## src/rtl/rv_pkg.sv

```systemverilog
// Shared RISC-V decode definitions for the ID/EX stage: ALU opcodes,
// base opcodes, forward-select encoding and the forwarding priority helper.
package rv_pkg;

    // 4-bit ALU opcode driven into the execute stage
    typedef enum logic [3:0] {
        ALU_AND = 4'b0000,
        ALU_OR  = 4'b0001,
        ALU_ADD = 4'b0010,
        ALU_SLT = 4'b0100,
        ALU_XOR = 4'b0101,
        ALU_SUB = 4'b0110,
        ALU_LSR = 4'b1000,
        ALU_LSL = 4'b1001,
        ALU_ASR = 4'b1010
    } alu_op_e;

    // RV32I base opcodes handled by this stage
    localparam logic [6:0] OPC_OP     = 7'b0110011;
    localparam logic [6:0] OPC_OP_IMM = 7'b0010011;
    localparam logic [6:0] OPC_LOAD   = 7'b0000011;
    localparam logic [6:0] OPC_STORE  = 7'b0100011;
    localparam logic [6:0] OPC_LUI    = 7'b0110111;
    localparam logic [6:0] OPC_AUIPC  = 7'b0010111;
    localparam logic [6:0] OPC_JALR   = 7'b1100111;
    localparam logic [6:0] OPC_BRANCH = 7'b1100011;

    // Source of a forwarded register operand
    typedef enum logic [1:0] {
        FWD_REG = 2'b00,
        FWD_EXM = 2'b01,
        FWD_WB  = 2'b10
    } fwd_sel_e;

    // Control bits carried alongside an instruction through EX
    typedef struct packed {
        logic reg_write;
        logic mem_read;
        logic mem_write;
        logic illegal;
    } ctrl_t;

    // EX/MEM wins over MEM/WB; x0 is hard-wired and never forwards
    function automatic fwd_sel_e fwd_select(
        input logic [4:0] rs,
        input logic       exm_we,
        input logic [4:0] exm_rd,
        input logic       wb_we,
        input logic [4:0] wb_rd
    );
        fwd_sel_e sel;
        sel = FWD_REG;
        if (rs != 5'd0) begin
            if (exm_we && (exm_rd == rs)) begin
                sel = FWD_EXM;
            end else if (wb_we && (wb_rd == rs)) begin
                sel = FWD_WB;
            end
        end
        return sel;
    endfunction

endpackage

```

## src/rtl/alu_ctrl.sv

```systemverilog
// ALU control decoder: opcode/funct3/funct7[5] to 4-bit ALU opcode plus an
// unsupported-encoding flag. Purely combinational; sits on the ID side.
module alu_ctrl
    import rv_pkg::*;
(
    input  logic [6:0] opcode,
    input  logic [2:0] funct3,
    input  logic       funct7_5,
    output alu_op_e    alu_op,
    output logic       illegal
);

    // Map the instruction encoding onto an ALU operation
    always_comb begin
        // NOTE: every output gets a default first so no path leaves it unassigned (no latch).
        alu_op  = ALU_ADD;
        illegal = 1'b0;
        case (opcode)
            OPC_OP, OPC_OP_IMM: begin
                case (funct3)
                    3'b000: alu_op = ((opcode == OPC_OP) && funct7_5) ? ALU_SUB : ALU_ADD;
                    3'b001: alu_op = ALU_LSL;
                    3'b010: alu_op = ALU_SLT;
                    3'b011: begin
                        // SLTU has no ALU encoding: fall back to ADD and flag it
                        alu_op  = ALU_ADD;
                        illegal = 1'b1;
                    end
                    3'b100: alu_op = ALU_XOR;
                    3'b101: alu_op = funct7_5 ? ALU_ASR : ALU_LSR;
                    3'b110: alu_op = ALU_OR;
                    3'b111: alu_op = ALU_AND;
                    default: alu_op = ALU_ADD;
                endcase
            end
            OPC_LOAD, OPC_STORE, OPC_LUI, OPC_AUIPC, OPC_JALR: alu_op = ALU_ADD;
            OPC_BRANCH: alu_op = ALU_SUB;
            default: begin
                alu_op  = ALU_ADD;
                illegal = 1'b1;
            end
        endcase
    end

endmodule

```

## src/rtl/id_ex_stage.sv

```systemverilog
// ID/EX pipeline register and ALU operand select.
// Registers decoded fields, drives forwarded ALU operands and detects
// load-use hazards. Optional macro ID_EX_FORWARDING_EN enables EX/MEM and
// MEM/WB forwarding; without it operands come straight from the register
// file read data and every RAW against EX or EX/MEM stalls instead.
module id_ex_stage
    import rv_pkg::*;
#(
    parameter int              XLEN     = 32,
    parameter logic [XLEN-1:0] RESET_PC = '0
) (
    input  logic            clk,
    input  logic            rst_n,
    input  logic            stall,
    input  logic            flush,
    input  logic            id_valid,
    input  logic [XLEN-1:0] id_pc,
    input  logic [XLEN-1:0] id_rs1_data,
    input  logic [XLEN-1:0] id_rs2_data,
    input  logic [XLEN-1:0] id_imm,
    input  logic [4:0]      id_rs1,
    input  logic [4:0]      id_rs2,
    input  logic [4:0]      id_rd,
    input  logic [6:0]      id_opcode,
    input  logic [2:0]      id_funct3,
    input  logic            id_funct7_5,
    input  logic            exm_reg_write,
    input  logic [4:0]      exm_rd,
    input  logic [XLEN-1:0] exm_result,
    input  logic            wb_reg_write,
    input  logic [4:0]      wb_rd,
    input  logic [XLEN-1:0] wb_data,
    output logic            ex_valid,
    output logic [XLEN-1:0] ex_op1,
    output logic [XLEN-1:0] ex_op2,
    output logic [3:0]      ex_alu_op,
    output logic [XLEN-1:0] ex_store_data,
    output logic [4:0]      ex_rd,
    output logic            ex_reg_write,
    output logic            ex_mem_read,
    output logic            ex_mem_write,
    output logic            ex_illegal,
    output logic            hazard_stall
);

    // ID-side decode results
    alu_op_e id_alu_op;
    logic    id_illegal;
    ctrl_t   id_ctrl;

    // EX-side registered state
    logic            ex_valid_q;
    logic [XLEN-1:0] pc_q;
    logic [XLEN-1:0] rs1_data_q;
    logic [XLEN-1:0] rs2_data_q;
    logic [XLEN-1:0] imm_q;
    logic [4:0]      rs1_q;
    logic [4:0]      rs2_q;
    logic [4:0]      rd_q;
    logic [6:0]      opcode_q;
    alu_op_e         alu_op_q;
    ctrl_t           ctrl_q;

    // Hazard and forwarding signals
    logic            ex_rd_match;
    logic            load_use;
    logic            raw_stall;
    fwd_sel_e        rs1_sel;
    fwd_sel_e        rs2_sel;
    logic [XLEN-1:0] rs1_fwd;
    logic [XLEN-1:0] rs2_fwd;

    alu_ctrl u_alu_ctrl (
        .opcode   (id_opcode),
        .funct3   (id_funct3),
        .funct7_5 (id_funct7_5),
        .alu_op   (id_alu_op),
        .illegal  (id_illegal)
    );

    // Derive memory/write-back controls from the ID opcode, gated by id_valid
    always_comb begin
        id_ctrl = '0;
        case (id_opcode)
            OPC_OP, OPC_OP_IMM, OPC_LUI, OPC_AUIPC, OPC_JALR: id_ctrl.reg_write = 1'b1;
            OPC_LOAD: begin
                id_ctrl.reg_write = 1'b1;
                id_ctrl.mem_read  = 1'b1;
            end
            OPC_STORE: id_ctrl.mem_write = 1'b1;
            default: ;
        endcase
        id_ctrl.illegal = id_illegal;
        if (!id_valid) begin
            id_ctrl = '0;
        end
    end

    // Load-use detection, plus plain RAW stalls when forwarding is absent
    always_comb begin
        ex_rd_match = (rd_q == id_rs1) || (rd_q == id_rs2);
        load_use    = ex_valid_q && ctrl_q.mem_read && (rd_q != 5'd0) &&
                      id_valid && ex_rd_match;
`ifdef ID_EX_FORWARDING_EN
        raw_stall   = 1'b0;
`else
        raw_stall   = id_valid &&
                      ((ex_valid_q && ctrl_q.reg_write && (rd_q != 5'd0) && ex_rd_match) ||
                       (exm_reg_write && (exm_rd != 5'd0) &&
                        ((exm_rd == id_rs1) || (exm_rd == id_rs2))));
`endif
        hazard_stall = !flush && (load_use || raw_stall);
    end

    // Pipeline register: flush > stall > hazard bubble > normal load
    always_ff @(posedge clk or negedge rst_n) begin
        if (!rst_n) begin
            // NOTE: data registers are reset too so EX outputs are defined straight out of reset.
            ex_valid_q <= 1'b0;
            ctrl_q     <= '0;
            alu_op_q   <= ALU_ADD;
            rd_q       <= 5'd0;
            pc_q       <= RESET_PC;
            rs1_data_q <= '0;
            rs2_data_q <= '0;
            imm_q      <= '0;
            rs1_q      <= 5'd0;
            rs2_q      <= 5'd0;
            opcode_q   <= 7'd0;
        end else if (flush) begin
            // NOTE: non-blocking assignments keep every register sampling pre-edge values.
            ex_valid_q <= 1'b0;
            ctrl_q     <= '0;
        end else if (stall) begin
            ex_valid_q <= ex_valid_q;
        end else if (hazard_stall) begin
            ex_valid_q <= 1'b0;
            ctrl_q     <= '0;
        end else begin
            ex_valid_q <= id_valid;
            ctrl_q     <= id_ctrl;
            alu_op_q   <= id_alu_op;
            rd_q       <= id_rd;
            pc_q       <= id_pc;
            rs1_data_q <= id_rs1_data;
            rs2_data_q <= id_rs2_data;
            imm_q      <= id_imm;
            rs1_q      <= id_rs1;
            rs2_q      <= id_rs2;
            opcode_q   <= id_opcode;
        end
    end

    // Choose the forwarding source for each registered source operand
`ifdef ID_EX_FORWARDING_EN
    assign rs1_sel = fwd_select(rs1_q, exm_reg_write, exm_rd, wb_reg_write, wb_rd);
    assign rs2_sel = fwd_select(rs2_q, exm_reg_write, exm_rd, wb_reg_write, wb_rd);
`else
    assign rs1_sel = FWD_REG;
    assign rs2_sel = FWD_REG;
`endif

    // Forwarding muxes and ALU operand selection
    always_comb begin
        case (rs1_sel)
            FWD_EXM: rs1_fwd = exm_result;
            FWD_WB:  rs1_fwd = wb_data;
            default: rs1_fwd = rs1_data_q;
        endcase
        case (rs2_sel)
            FWD_EXM: rs2_fwd = exm_result;
            FWD_WB:  rs2_fwd = wb_data;
            default: rs2_fwd = rs2_data_q;
        endcase

        ex_op1 = rs1_fwd;
        if (opcode_q == OPC_LUI) begin
            ex_op1 = '0;
        end else if (opcode_q == OPC_AUIPC) begin
            ex_op1 = pc_q;
        end

        case (opcode_q)
            OPC_OP_IMM, OPC_LOAD, OPC_STORE, OPC_LUI, OPC_AUIPC, OPC_JALR: ex_op2 = imm_q;
            default: ex_op2 = rs2_fwd;
        endcase
    end

    assign ex_store_data = rs2_fwd;
    assign ex_valid      = ex_valid_q;
    assign ex_alu_op     = alu_op_q;
    assign ex_rd         = rd_q;
    assign ex_reg_write  = ex_valid_q & ctrl_q.reg_write;
    assign ex_mem_read   = ex_valid_q & ctrl_q.mem_read;
    assign ex_mem_write  = ex_valid_q & ctrl_q.mem_write;
    assign ex_illegal    = ex_valid_q & ctrl_q.illegal;

endmodule

```

## config.mk

```make
export PLATFORM = ihp-sg13g2
export DESIGN_NAME = id_ex_stage
export DESIGN_NICKNAME = d
export VERILOG_FILES = /design/src/rtl/rv_pkg.sv /design/src/rtl/alu_ctrl.sv /design/src/rtl/id_ex_stage.sv
export SDC_FILE = /design/constraint.sdc
export NUM_CORES = 1
export LEC_CHECK = 0
export BUFFER_PORTS_ARGS = -buffer_cell sg13g2_buf_2
export CORE_ASPECT_RATIO = 0.7
export CORE_MARGIN = 20
export CORE_UTILIZATION = 41
export CTS_CLUSTER_DIAMETER = 200
export DETAILED_ROUTE_END_ITERATION = 10
export GPL_ROUTABILITY_DRIVEN = 1
export PLACE_DENSITY = 0.7
export SLEW_MARGIN = 20
export SYNTH_ARGS = -nofsm -noshare
export SYNTH_HDL_FRONTEND = slang
export SYNTH_SLANG_ARGS = --single-unit
```

## constraint.sdc

```tcl
create_clock -name clk -period 2.5 [get_ports clk]
set_clock_uncertainty 0.1 [all_clocks]
set_input_delay 0.125 -clock clk [delete_from_list [all_inputs] [get_ports clk]]
set_output_delay 0.125 -clock clk [all_outputs]
set_load 0.02 [all_outputs]
```

Word level (Yosys, flattened, before mapping)
Index checks and enable logic that the tools add are counted.
Word-level totals
  bits of input ports: 235
  register bits: 149
Operators by class
  reduce and logical (&&, ||, !) cells: 25
  muxes and demuxes: 19
  eq/ne operators: 26
  bitwise operators: 7
Operators with widths (count)
  $mux 32: 3
  $eq 7x6->1 const B: 5
  $pmux 4 s8: 1
  $eq 7x5->1 const B: 4
  $eq 7x7->1 const B: 3
  $eq 5x5->1: 4
  $reduce_or 6->1: 3
  $mux 4: 4
  $eq 7x2->1 const B: 2
  $eq 3x3->1 const B: 4
  $logic_and 1x1->1: 12
  $reduce_bool 5->1: 2
  $pmux 4 s2: 1
  $mux 1: 7
  $eq 3x2->1 const B: 2
  $and 1x1->1: 4
  $logic_or 1x1->1: 4
  $eq 3x1->1 const B: 1
  $logic_not 3->1: 1
  $mux 3: 1
  $not 1->1: 3
  $reduce_and 3->1: 1
  $mux 2: 1
  $ne 2x1->1 const B: 1
  other kinds (3): 3

Logic depth before layout (Yosys ltp)
Gate-level depths: netlist of the first run.
  depth after elaboration: 10
  mapped depth: 9
  gate-level depth less buffers: 6

Hierarchy
From an unflattened synthesis of the first run, not the netlist that was laid out.
Second synthesis, totals
  cell total of the unflattened synthesis: 526
  area, all modules: 13116.3 µm²
Modules (own cells, without submodules)
  id_ex_stage: cells each 500, area an instance 12867.7 µm², instances 1
  alu_ctrl: cells each 26, area an instance 248.6 µm², instances 1

Least setup slack after synthesis of the first run
No wires, ideal clock.
  kind: register -> register
  from: reg rd_q[2], in the netlist ex_rd[2]
  to: reg rd_q[3], in the netlist ex_rd[3]
  clock period less this slack: 1.451 ns
  arrival time: 1.228 ns
  data required time: 2.277 ns
  stages on the path, launching flop included: 10
  slack: 1.049 ns
  buffers on the path: 3
  cell sequence: dfrbpq_1 xor2_1 nor3_2 a22oi_1 nor4_2 nor4_2 buf_8 buf_16 buf_16 mux2_1
Between the ends
  word-level cells in the longest chain between the ends: 9
  elaborated cells on any way between the ends: 15
  classes of those cells: 2 x eq/ne; 1 x bitwise; 12 x reduce/logical
Ends and longest elaborated chain
  from (decl): line id_ex_stage.sv:59  | logic [4:0] rd_q;
  from (signal assigned): line id_ex_stage.sv:143  | rd_q <= id_rd;
  $eq 5x5->1 or $reduce_bool 5->1 (tied branches): line id_ex_stage.sv:101, id_ex_stage.sv:102, id_ex_stage.sv:108
  $logic_or 1x1->1 or $logic_and 1x1->1 (tied branches): line id_ex_stage.sv:101, id_ex_stage.sv:108
  $logic_and 1x1->1: line id_ex_stage.sv:108  | ((ex_valid_q && ctrl_q.reg_write && (rd_q != 5'd0) && ex_rd_match) ||
  $logic_or 1x1->1: line id_ex_stage.sv:108
  $logic_and 1x1->1: line id_ex_stage.sv:107  | raw_stall = id_valid &&
  $logic_or 1x1->1 (*): line id_ex_stage.sv:112  | hazard_stall = !flush && (load_use || raw_stall);
  $logic_and 1x1->1 (*): line id_ex_stage.sv:112
  $not 1->1 (no line) (*)
  $reduce_and 3->1 (no line) (*)
Mark *: on every way between the ends. The rest lies on a longest branch, timed or not.
A chain may end at the register's enable or synchronous reset.

Worst setup path after layout of the first run
  from: reg opcode_q[1]
  to: out ex_op1[9]
Between the ends
  word-level cells in the longest chain between the ends: 3
  elaborated cells on any way between the ends: 4
  classes of those cells: 2 x eq/ne; 2 x mux
Ends and longest elaborated chain
  from (decl): line id_ex_stage.sv:60  | logic [6:0] opcode_q;
  from (signal assigned): line id_ex_stage.sv:150  | opcode_q <= id_opcode;
  $eq 7x5->1: line id_ex_stage.sv:179  | end else if (opcode_q == OPC_AUIPC) begin
  $mux 32: line id_ex_stage.sv:179
  $mux 32 (*): line id_ex_stage.sv:177  | if (opcode_q == OPC_LUI) begin
  to (decl): line id_ex_stage.sv:34  | output logic [XLEN-1:0] ex_op1,
Marked as above.

==> parameters.txt, run 1 <==
Parameter                              Value

Power and ir drop
  P_leak    0.909 µW
  Power Dens Cells    396 nW/µm²
  Peak supply drop    5100 µV
  Post-route total power    7730 µW

STA
  Headroom to the max-slew limit    0.874
  Setup ws final    441 ps
  Maximum frequency from static timing analysis    0.486 GHz
  Max-fanout violation count    1
  Crit path time final    2060 ps
  Setup repair after global routing missed its margin    no
  Worst Max-Slew Pin Slew    315 ps
  Number of pins with negative max-slew slack in the final report    0
  Setup TNS    0 ps
  Finish-stage setup viols    0
  Final period util    0.823
  Final Hold Violating Endpoints    0

Global route
  First-pass GRT wire length    50100 µm
  Initial antenna violation count    0
  Combined global-route utilization of all metal layers    0.0915
  Vias in the first global route    6514
  Gr ovfl total    0
  Maximum number of pins on one net before global-route repair    17

Critical path
  Worst setup SP type    flip-flop
  CP arrival    1830 ps
  Register-to-Register Setup Slack    600 ps
  R2r endpoint    rs1_data_q[29]
  Path depth of the worst reg2reg path    9
  Sort of element at the end of the critical path    primary output
  Req. time, crit path    2280 ps
  Crit path max fanout    8
  Startpoint-to-endpoint class of the critical path    reg2out
  Worst R2R Start    ex_rd[3]

Drt
  Routed length on Metal3    14300 µm
  Detailed-routing iteration count for the pre-antenna-repair pass    5
  DRT iter0 DRCs    272
  Top sig layer    Metal4
  Remaining DRCs    0
  Wire length on Metal4    465 µm
  Total via count in the routed design    5803
  Post-detailed-routing wire length    33300 µm
  Total routed wire length on the Metal2 layer    18500 µm
  Routed via count divided by cell count    5.54
  Final routed wire length divided by cell count    31.8 µm
  Antenna viol nets, final    0

Synthesis
  Most frequent cell after synthesis    sg13g2_mux2_1
  Synth Warn #    1
  Main area contributors after synthesis    sg13g2_dfrbpq_1 56%, sg13g2_mux2_1 28%, sg13g2_nor2b_1 2.6%
  Simple-gate portion of the synthesized area    0.0673
  Post-synthesis register bit count    149
  Mean instance size in the synthesized netlist    24.9 µm²
  Fraction of the mapped netlist area in compound gates    0.0129
  Post-synthesis cell count    526
  Combinational family with the most area after synthesis    multiplexers
  XOR/XNOR Fraction of Synth Area    0.0232
  Proportion of netlist area held by the largest area contributor    0.556
  Post-synthesis mux area share    0.288
  Top cells by instance count after synthesis    204 x sg13g2_mux2_1, 149 x sg13g2_dfrbpq_1, 38 x sg13g2_nor2b_1, 17 x sg13g2_xor2_1, 13 x sg13g2_buf_1
  Largest area contributor in the synthesized netlist    sg13g2_dfrbpq_1
  Cell area after synthesis    13100 µm²
  Share of the yosys chip area belonging to registers    0.556
  Main flop type after synthesis    sg13g2_dfrbpq_1
  Syn_nets    761
  Cell variety after synth    28

Die
  Die ar.    48100 µm²
  Die extent in y    190 µm
  Number of rows in the core area    38
  Standard cell core area    30700 µm²
  Tap cells    0
  Initial core utilization    0.428
  Die X    254 µm
  I/O Pins    346

Flow run
  Max-capacitance violation count    0

Layout
  Post-layout net count    1274
  Proportion of layout cells with a drive suffix above 1    0.329
  Antenna Diode Count    0
  Synth-to-layout area growth    48.7%

Place
  Worst setup slack after placement    590 ps
  Number of input and output port buffers inserted    275
  Post-detailed-placement half-perimeter wirelength    23600 µm
  Final weighted congestion in routability-driven placement    0.605

Min path
  Capture endpoint of the worst hold path    ex_alu_op[0]
  Worst min path class    in2reg
  Worst hold stages    5
  Start point of the worst min-delay path    id_funct3[2]

Clock network
  Number of gates resized after cts    0
  TritonCTS clock tree    done
  TritonCTS Sinks    149
  CTS H-tree lvls    5
  Cell at the root of the clock tree    sg13g2_buf_8
  CTS Hold Buffers Added    151
  Number of buffers created by CTS    49
  Post-CTS setup buffers    0
  CTS clock-pin slew for the worst setup and hold paths    30 ps
  Maximum root-to-sink buffer count    3
  Source-to-sink clock delay at the later pin of the worst-skew pair    360 ps

Run status
  Violated checks    max-fanout violations
  Run status    finished with violations
-- logic make-up after synthesis --
logic type	after synthesis
mux	208
flops	149
simple gates	92
buf+inv	38
xor+xnor	21
compound gates	18
-- placed cells by master (no fill, tap or decap), types with 8 or more instances in the layout --
master                instances
sg13g2_dfrbpq_1             149
sg13g2_buf_1                 57
sg13g2_buf_8                 33
sg13g2_buf_2                286
sg13g2_nor2b_1               38
sg13g2_nor2_1                 8
sg13g2_nand2_1                8
sg13g2_inv_1                 17
sg13g2_o21ai_1                9
sg13g2_buf_16                16
sg13g2_xor2_1                17
sg13g2_dlygate4sd3_1        151
sg13g2_mux2_1               204
-- registers in the layout (all words and copies together), names as in the netlist, 4 cells and up --
register and count:
ctrl_q 4, ex_alu_op 4, ex_rd 5, imm_q 32, opcode_q 7, pc_q 32
rs1_data_q 32, rs2_data_q 32
-- power by group --
part | internal, µW | switching [µW]
logic | 697 | 529
registers | 3610 | 137
clock network | 1910 | 849
-- per-stage QoR --
| step | instances | util | hold slack (ps) | instance area (µm²) |
|---|---|---|---|---|
| after floorplan | 526 | - | 122 | 13100 |
| after global placement | 837 | 0.504 | 176 | 15500 |
| after detailed placement | 837 | 0.504 | 179 | 15500 |
| after CTS | 1048 | 0.636 | 13.0 | 19500 |
| after global routing | 1048 | 0.636 | 33.9 | 19500 |
| final | 1048 | 0.636 | 39.9 | 19500 |
-- how the worst max path moves through the flow --
| stage | cells past startpoint | endpoint | slack [ps] | from |
|---|---|---|---|---|
| after floorplan | 9 | ex_rd[3] | 1050 | ex_rd[2] |
| after global placement | 8 | pc_q[23] | 590 | ex_rd[4] |
| after detailed placement | 9 | rs1_data_q[23] | 590 | ex_rd[2] |
| after CTS | 8 | ex_op2[18] | 410 | opcode_q[6] |
| after global routing | 8 | ex_op2[17] | 300 | opcode_q[6] |
| final | 6 | ex_op1[9] | 440 | opcode_q[1] |
-- area by class of cell --
| type | instances | area, µm² |
|---|---|---|
| Multi-Input combinational cell | 339 | 5140 |
| Timing Repair Buffer | 494 | 5470 |
| Clock buffer | 49 | 1500 |
| Sequential cell | 149 | 7300 |
| Fill cell | 1366 | 11200 |
| Inverter | 6 | 32.7 |
| Clock inverter | 11 | 59.9 |
-- per-layer routing --
| metal | vias up | track usage |
|---|---|---|
| Metal1 | 3011 | - |
| Metal4 | 0 | 0.00109 |
| Metal2 | 2714 | 0.235 |
| Metal3 | 78 | 0.140 |
| Metal5 | - | 0 |
-- worst max-delay path: stages, from the launching register on --
cell and delay [ps]:
sg13g2_dfrbpq_1 190, sg13g2_nand3b_1 130, sg13g2_nor3_2 300, sg13g2_buf_1 300
sg13g2_buf_2 230, sg13g2_mux2_1 210, sg13g2_buf_2 110
(Power assumes the default switching activity.)
==> run 2: changes to the inputs <==
- PLACE_DENSITY: 0.7 -> 0.73
- clock period: 2.5 -> 1.7 ns (I/O delays scaled with it)
==> parameters.txt, run 2 (same netlist as run 1, synthesis figures left out) <==
Parameter                              Value

Run status
  Run status    finished with violations
  Violated checks    max-fanout violations

Power and ir drop
  P_leak    0.878 µW
  Peak supply drop    4710 µV
  Power Dens Cells    571 nW/µm²
  Post-route total power    11600 µW

STA
  Crit path time final    1650 ps
  Max-fanout violation count    1
  Minimum hold slack    78.8 ps
  Final Hold Violating Endpoints    0
  Headroom to the max-slew limit    0.904
  Final period util    0.969
  Number of pins with negative max-slew slack in the final report    0
  Worst Max-Slew Pin Slew    241 ps
  Maximum frequency from static timing analysis    0.607 GHz
  Setup repair after global routing missed its margin    yes
  Finish-stage setup viols    0

Drt
  Total routed wire length on the Metal2 layer    19700 µm
  Post-detailed-routing wire length    35200 µm
  Remaining DRCs    0
  Wire length on Metal4    673 µm
  Antenna viol nets, final    0
  Routed length on Metal3    14900 µm
  Detailed-routing iteration count for the pre-antenna-repair pass    4
  Final routed wire length divided by cell count    33.2 µm
  Total via count in the routed design    5897
  DRT iter0 DRCs    297
  Routed via count divided by cell count    5.56

Layout
  Proportion of layout cells with a drive suffix above 1    0.366
  Post-route standard cell area excluding fillers    20300 µm²
  Antenna Diode Count    0
  Leading cell type in the layout, fill and taps excluded    sg13g2_buf_2
  Commonest non-fill, non-tap cells in the layout    271 x sg13g2_buf_2, 202 x sg13g2_mux2_1, 151 x sg13g2_dlygate4sd3_1
  Synth-to-layout area growth    55.0%
  Post-layout net count    1286

Place
  Final weighted congestion in routability-driven placement    0.604
  Post-detailed-placement half-perimeter wirelength    24000 µm
  Number of input and output port buffers inserted    275
  Area post-placement    15700 µm²

Die
  Standard cell core area    30700 µm²
  I/O Pins    346
  Die extent in y    190 µm
  Die ar.    48100 µm²
  Die X    254 µm
  Number of rows in the core area    38
  Initial core utilization    0.428
  Tap cells    0

Critical path
  R2r endpoint    ex_valid
  Critical path endpoint    ex_op2[13]
  Sort of element at the end of the critical path    primary output
  Req. time, crit path    1510 ps
  Worst R2R Start    ex_rd[2]
  Worst setup SP type    flip-flop
  Crit path max fanout    8
  Path depth of the worst reg2reg path    8
  Register-to-Register Setup Slack    100 ps
  Startpoint-to-endpoint class of the critical path    reg2out
  CP arrival    1460 ps
  Origin of the worst setup path    opcode_q[4]

Clock network
  TritonCTS Sinks    149
  Cell at the root of the clock tree    sg13g2_buf_8
  CTS clock-pin slew for the worst setup and hold paths    30 ps
  CTS H-tree lvls    5
  Number of buffers created by CTS    49
  Source-to-sink clock delay at the later pin of the worst-skew pair    360 ps
  TritonCTS clock tree    done
  Maximum root-to-sink buffer count    3

Global route
  Maximum number of pins on one net before global-route repair    17
  First-pass GRT wire length    51100 µm
  Initial antenna violation count    0
  Vias in the first global route    6584
  Gr ovfl total    0
  Combined global-route utilization of all metal layers    0.0939

Flow run
  Max-capacitance violation count    0

Min path
  Worst min path class    in2reg
-- run 2: changes by cell type in the layout (fill, tap and decap cells not counted), sizes merged --
cell | previous run | this run
buf | 392 | 404
-- run 2: per-layer routing --
metal | up-vias | track usage | part of all wire
Metal1 | 3038 | - | -
Metal3 | 105 | 0.147 | 0.42
Metal2 | 2754 | 0.238 | 0.56
Metal4 | 0 | 0.000725 | 0.019
Metal5 | - | 0 | 0
-- run 2: stage by stage --
step	util	worst slack [ps]	TNS (ps)	std cells
after floorplan	-	249	0	526
after detailed placement	0.513	66.3	0	842
after global placement	0.513	84.7	0	842
after global routing	0.663	-46.3	-485	1060
after CTS	0.647	2.42	0	1059
final	0.663	52.3	0	1060
-- run 2: cell type report --
class	count	area [µm²]
clock buffer	49	1500
clock inverter	11	59.9
fill	1324	10300
inverter	6	32.7
multi-input combinational	339	5170
sequential	149	7310
timing repair buffer	506	6270
-- run 2: timing repair --
item | 4_1_cts | 5_1_grt
resized for setup | 7 | 44
pin swaps | 4 | 6
endpoints found under the hold margin | 151 | 0
endpoints found under the setup margin | 65 | 140
hold buffers | 151 | 0
setup buffers | 6 | 1
-- run 2: power by group --
part	switching [µW]	internal [µW]
Clock	1250	2810
Sequential	220	5320
Combinational	819	1200
-- run 2: how the worst min path moves through the flow --
stage          slack, ps        start           end  depth (start not counted)
3_3_place_gp         170   id_imm[19]     imm_q[19]                          2
2_1_floorplan         80        rst_n     ctrl_q[0]                          0
6_report              80  id_funct7_5  ex_alu_op[2]                          6
5_1_grt               80  id_funct7_5  ex_alu_op[2]                          6
4_1_cts               40  id_funct7_5  ex_alu_op[1]                          7
3_5_place_dp         170   id_imm[19]     imm_q[19]                          2
-- run 2: worst max-delay path, stage by stage, from the launching register on --
cell	delay (ps)
sg13g2_dfrbpq_1	210
sg13g2_nand3b_1	140
sg13g2_a21oi_2	90
sg13g2_a21oi_1	50
sg13g2_or2_2	160
sg13g2_buf_16	100
sg13g2_buf_16	90
sg13g2_mux2_1	170
sg13g2_buf_8	100
==> run 3: changes to the inputs <==
- BUFFER_PORTS_ARGS: -buffer_cell sg13g2_buf_2 -> not set
- DONT_BUFFER_PORTS: not set -> 1
- PLACE_DENSITY: 0.73 -> not set
==> parameters.txt, run 3 (same netlist as run 1, synthesis figures left out) <==
Parameter                              Value

Layout
  Commonest non-fill, non-tap cells in the layout    189 x sg13g2_mux2_1, 150 x sg13g2_dlygate4sd3_1, 144 x sg13g2_dfrbpq_1
  Antenna Diode Count    0
  Post-route standard cell area excluding fillers    17200 µm²
  Number of non-filler instances in the completed layout    756
  Total of fill cells in the finished design    1464
  FF+latch area    7310 µm²
  Area occupied by multi-input gates    5170 µm²
  Post-layout net count    982
  Synth-to-layout area growth    31.0%
  Leading cell type in the layout, fill and taps excluded    sg13g2_mux2_1
  Proportion of layout cells with a drive suffix above 1    0.151

Die
  Die ar.    48100 µm²
  Initial core utilization    0.428
  Number of rows in the core area    38
  I/O Pins    346
  Die extent in y    190 µm
  Standard cell core area    30700 µm²
  Tap cells    0
  Die X    254 µm

Run status
  Violated checks    negative hold slack, max-fanout violations
  Run status    finished with violations

Place
  Worst setup slack after placement    -9.31 ps
  Instance count after placement with tap cells included    543
  Final weighted congestion in routability-driven placement    0.603
  Area post-placement    13000 µm²
  Post-detailed-placement half-perimeter wirelength    21400 µm
  Number of input and output port buffers inserted    0

Drt
  Total via count in the routed design    4893
  Remaining DRCs    0
  Final routed wire length divided by cell count    41.6 µm
  Routed via count divided by cell count    6.47
  Antenna viol nets, final    0
  DRT iter0 DRCs    234
  Detailed-routing iteration count for the pre-antenna-repair pass    4
  Post-detailed-routing wire length    31400 µm

Critical path
  Cell-by-cell listing of the critical path    nor4_1 -> nor2b_2 -> nor4_2 -> nor4_2 -> buf_8 -> buf_8 -> buf_4 -> mux2_1
  Sort of element at the end of the critical path    flip-flop
  CP arrival    1780 ps
  Startpoint-to-endpoint class of the critical path    reg2reg
  Crit path max fanout    7
  Req. time, crit path    1840 ps
  Worst setup SP type    flip-flop
  Cell with the biggest individual delay on the critical path    sg13g2_nor4_2
  Largest incremental delay on the critical path    240 ps

Global route
  Vias in the first global route    5415
  Combined global-route utilization of all metal layers    0.0828
  Gr ovfl total    0
  First-pass GRT wire length    44800 µm
  Initial antenna violation count    0
  Maximum number of pins on one net before global-route repair    150

STA
  Minimum hold slack    -272 ps
  Finish-stage setup viols    0
  Number of pins with negative max-slew slack in the final report    0
  Setup repair after global routing missed its margin    yes
  Setup TNS    0 ps
  Worst Max-Slew Pin Slew    233 ps
  Max-fanout violation count    1
  Crit path time final    1640 ps
  Setup ws final    61.3 ps
  Final period util    0.964
  Headroom to the max-slew limit    0.907
  Maximum frequency from static timing analysis    0.610 GHz
  Final Hold Violating Endpoints    150

Power and ir drop
  Power Dens Cells    641 nW/µm²
  Peak supply drop    8890 µV
  P_leak    1.03 µW
  Post-route total power    11000 µW

Clock network
  TritonCTS Sinks    149
  CTS clock-pin slew for the worst setup and hold paths    30 ps
  TritonCTS clock tree    done
  Source-to-sink clock delay at the later pin of the worst-skew pair    370 ps
  CTS H-tree lvls    5
  Cell at the root of the clock tree    sg13g2_buf_8
  Number of buffers created by CTS    49
  Maximum root-to-sink buffer count    3

Min path
  Worst min path class    in2async

Flow run
  Max-capacitance violation count    0
-- run 3: cell types whose count changed in the layout (fill, tap and decap cells not counted), moves of 2 or more --
cell / change
sg13g2_mux2_2: +13
sg13g2_buf_2: -261
sg13g2_nor2b_1: -2
sg13g2_buf_8: -19
sg13g2_mux2_1: -13
sg13g2_buf_1: -18
sg13g2_buf_16: -4
sg13g2_nor2b_2: +2
-- run 3: final timing paths --
path | from | end | slack [ps] | depth (start not counted)
min in group clk | id_funct7_5 | ex_alu_op[1] | -10 | 6
hold reg to reg | pc_q[11] | pc_q[11] | 210 | 1
max in group asynchronous | rst_n | rs2_data_q[4] | 1640 | 0
hold / removal | rst_n | rs1_data_q[12] | -270 | 0
setup / recovery | ex_rd[2] | rs2_data_q[21] | 60 | 8
setup reg to reg | ex_rd[2] | rs2_data_q[21] | 60 | 8
-- run 3: critical path: cells and delay by family (launching register included) --
family,cells,cell delay (ps)
buf+inv,3,350
mux,1,190
flops,1,200
simple gates,4,660
-- run 3: final cells by class --
class                   count  area share
inverters                   6     0.00190
flip-flops and latches    149       0.425
clock inverters            11     0.00348
repair buffers            202       0.181
multi-input cells         339       0.301
clock buffers              49      0.0875
-- run 3: repair_timing --
action / in CTS / in global routing
pin swaps: 2 / 9
setup buffers: 3 / 0
gates resized for setup: 7 / 33
hold buffers: 122 / 28
endpoints found under the hold margin: 298 / 177
endpoints found under the setup margin: 73 / 106
-- run 3: through the flow --
stage	hold WS [ps]	utilization
floorplan	82.0	-
global placement	103	0.424
detailed placement	115	0.424
CTS	-261	0.542
global route	-274	0.560
finish	-272	0.560
-- run 3: power breakdown --
part	internal (µW)	total [µW]	switching, µW
combinational	781	1330	553
clock	2810	4070	1260
sequential	5320	5610	297
total	8900	11000	2110
-- run 3: layer usage --
layer | up-vias | GRT usage | wire length, µm
Metal1 | 2418 | - | -
Metal2 | 2426 | 0.212 | 17800
Metal3 | 49 | 0.129 | 13400
Metal4 | 0 | 0 | 246
Metal5 | - | 0 | 0
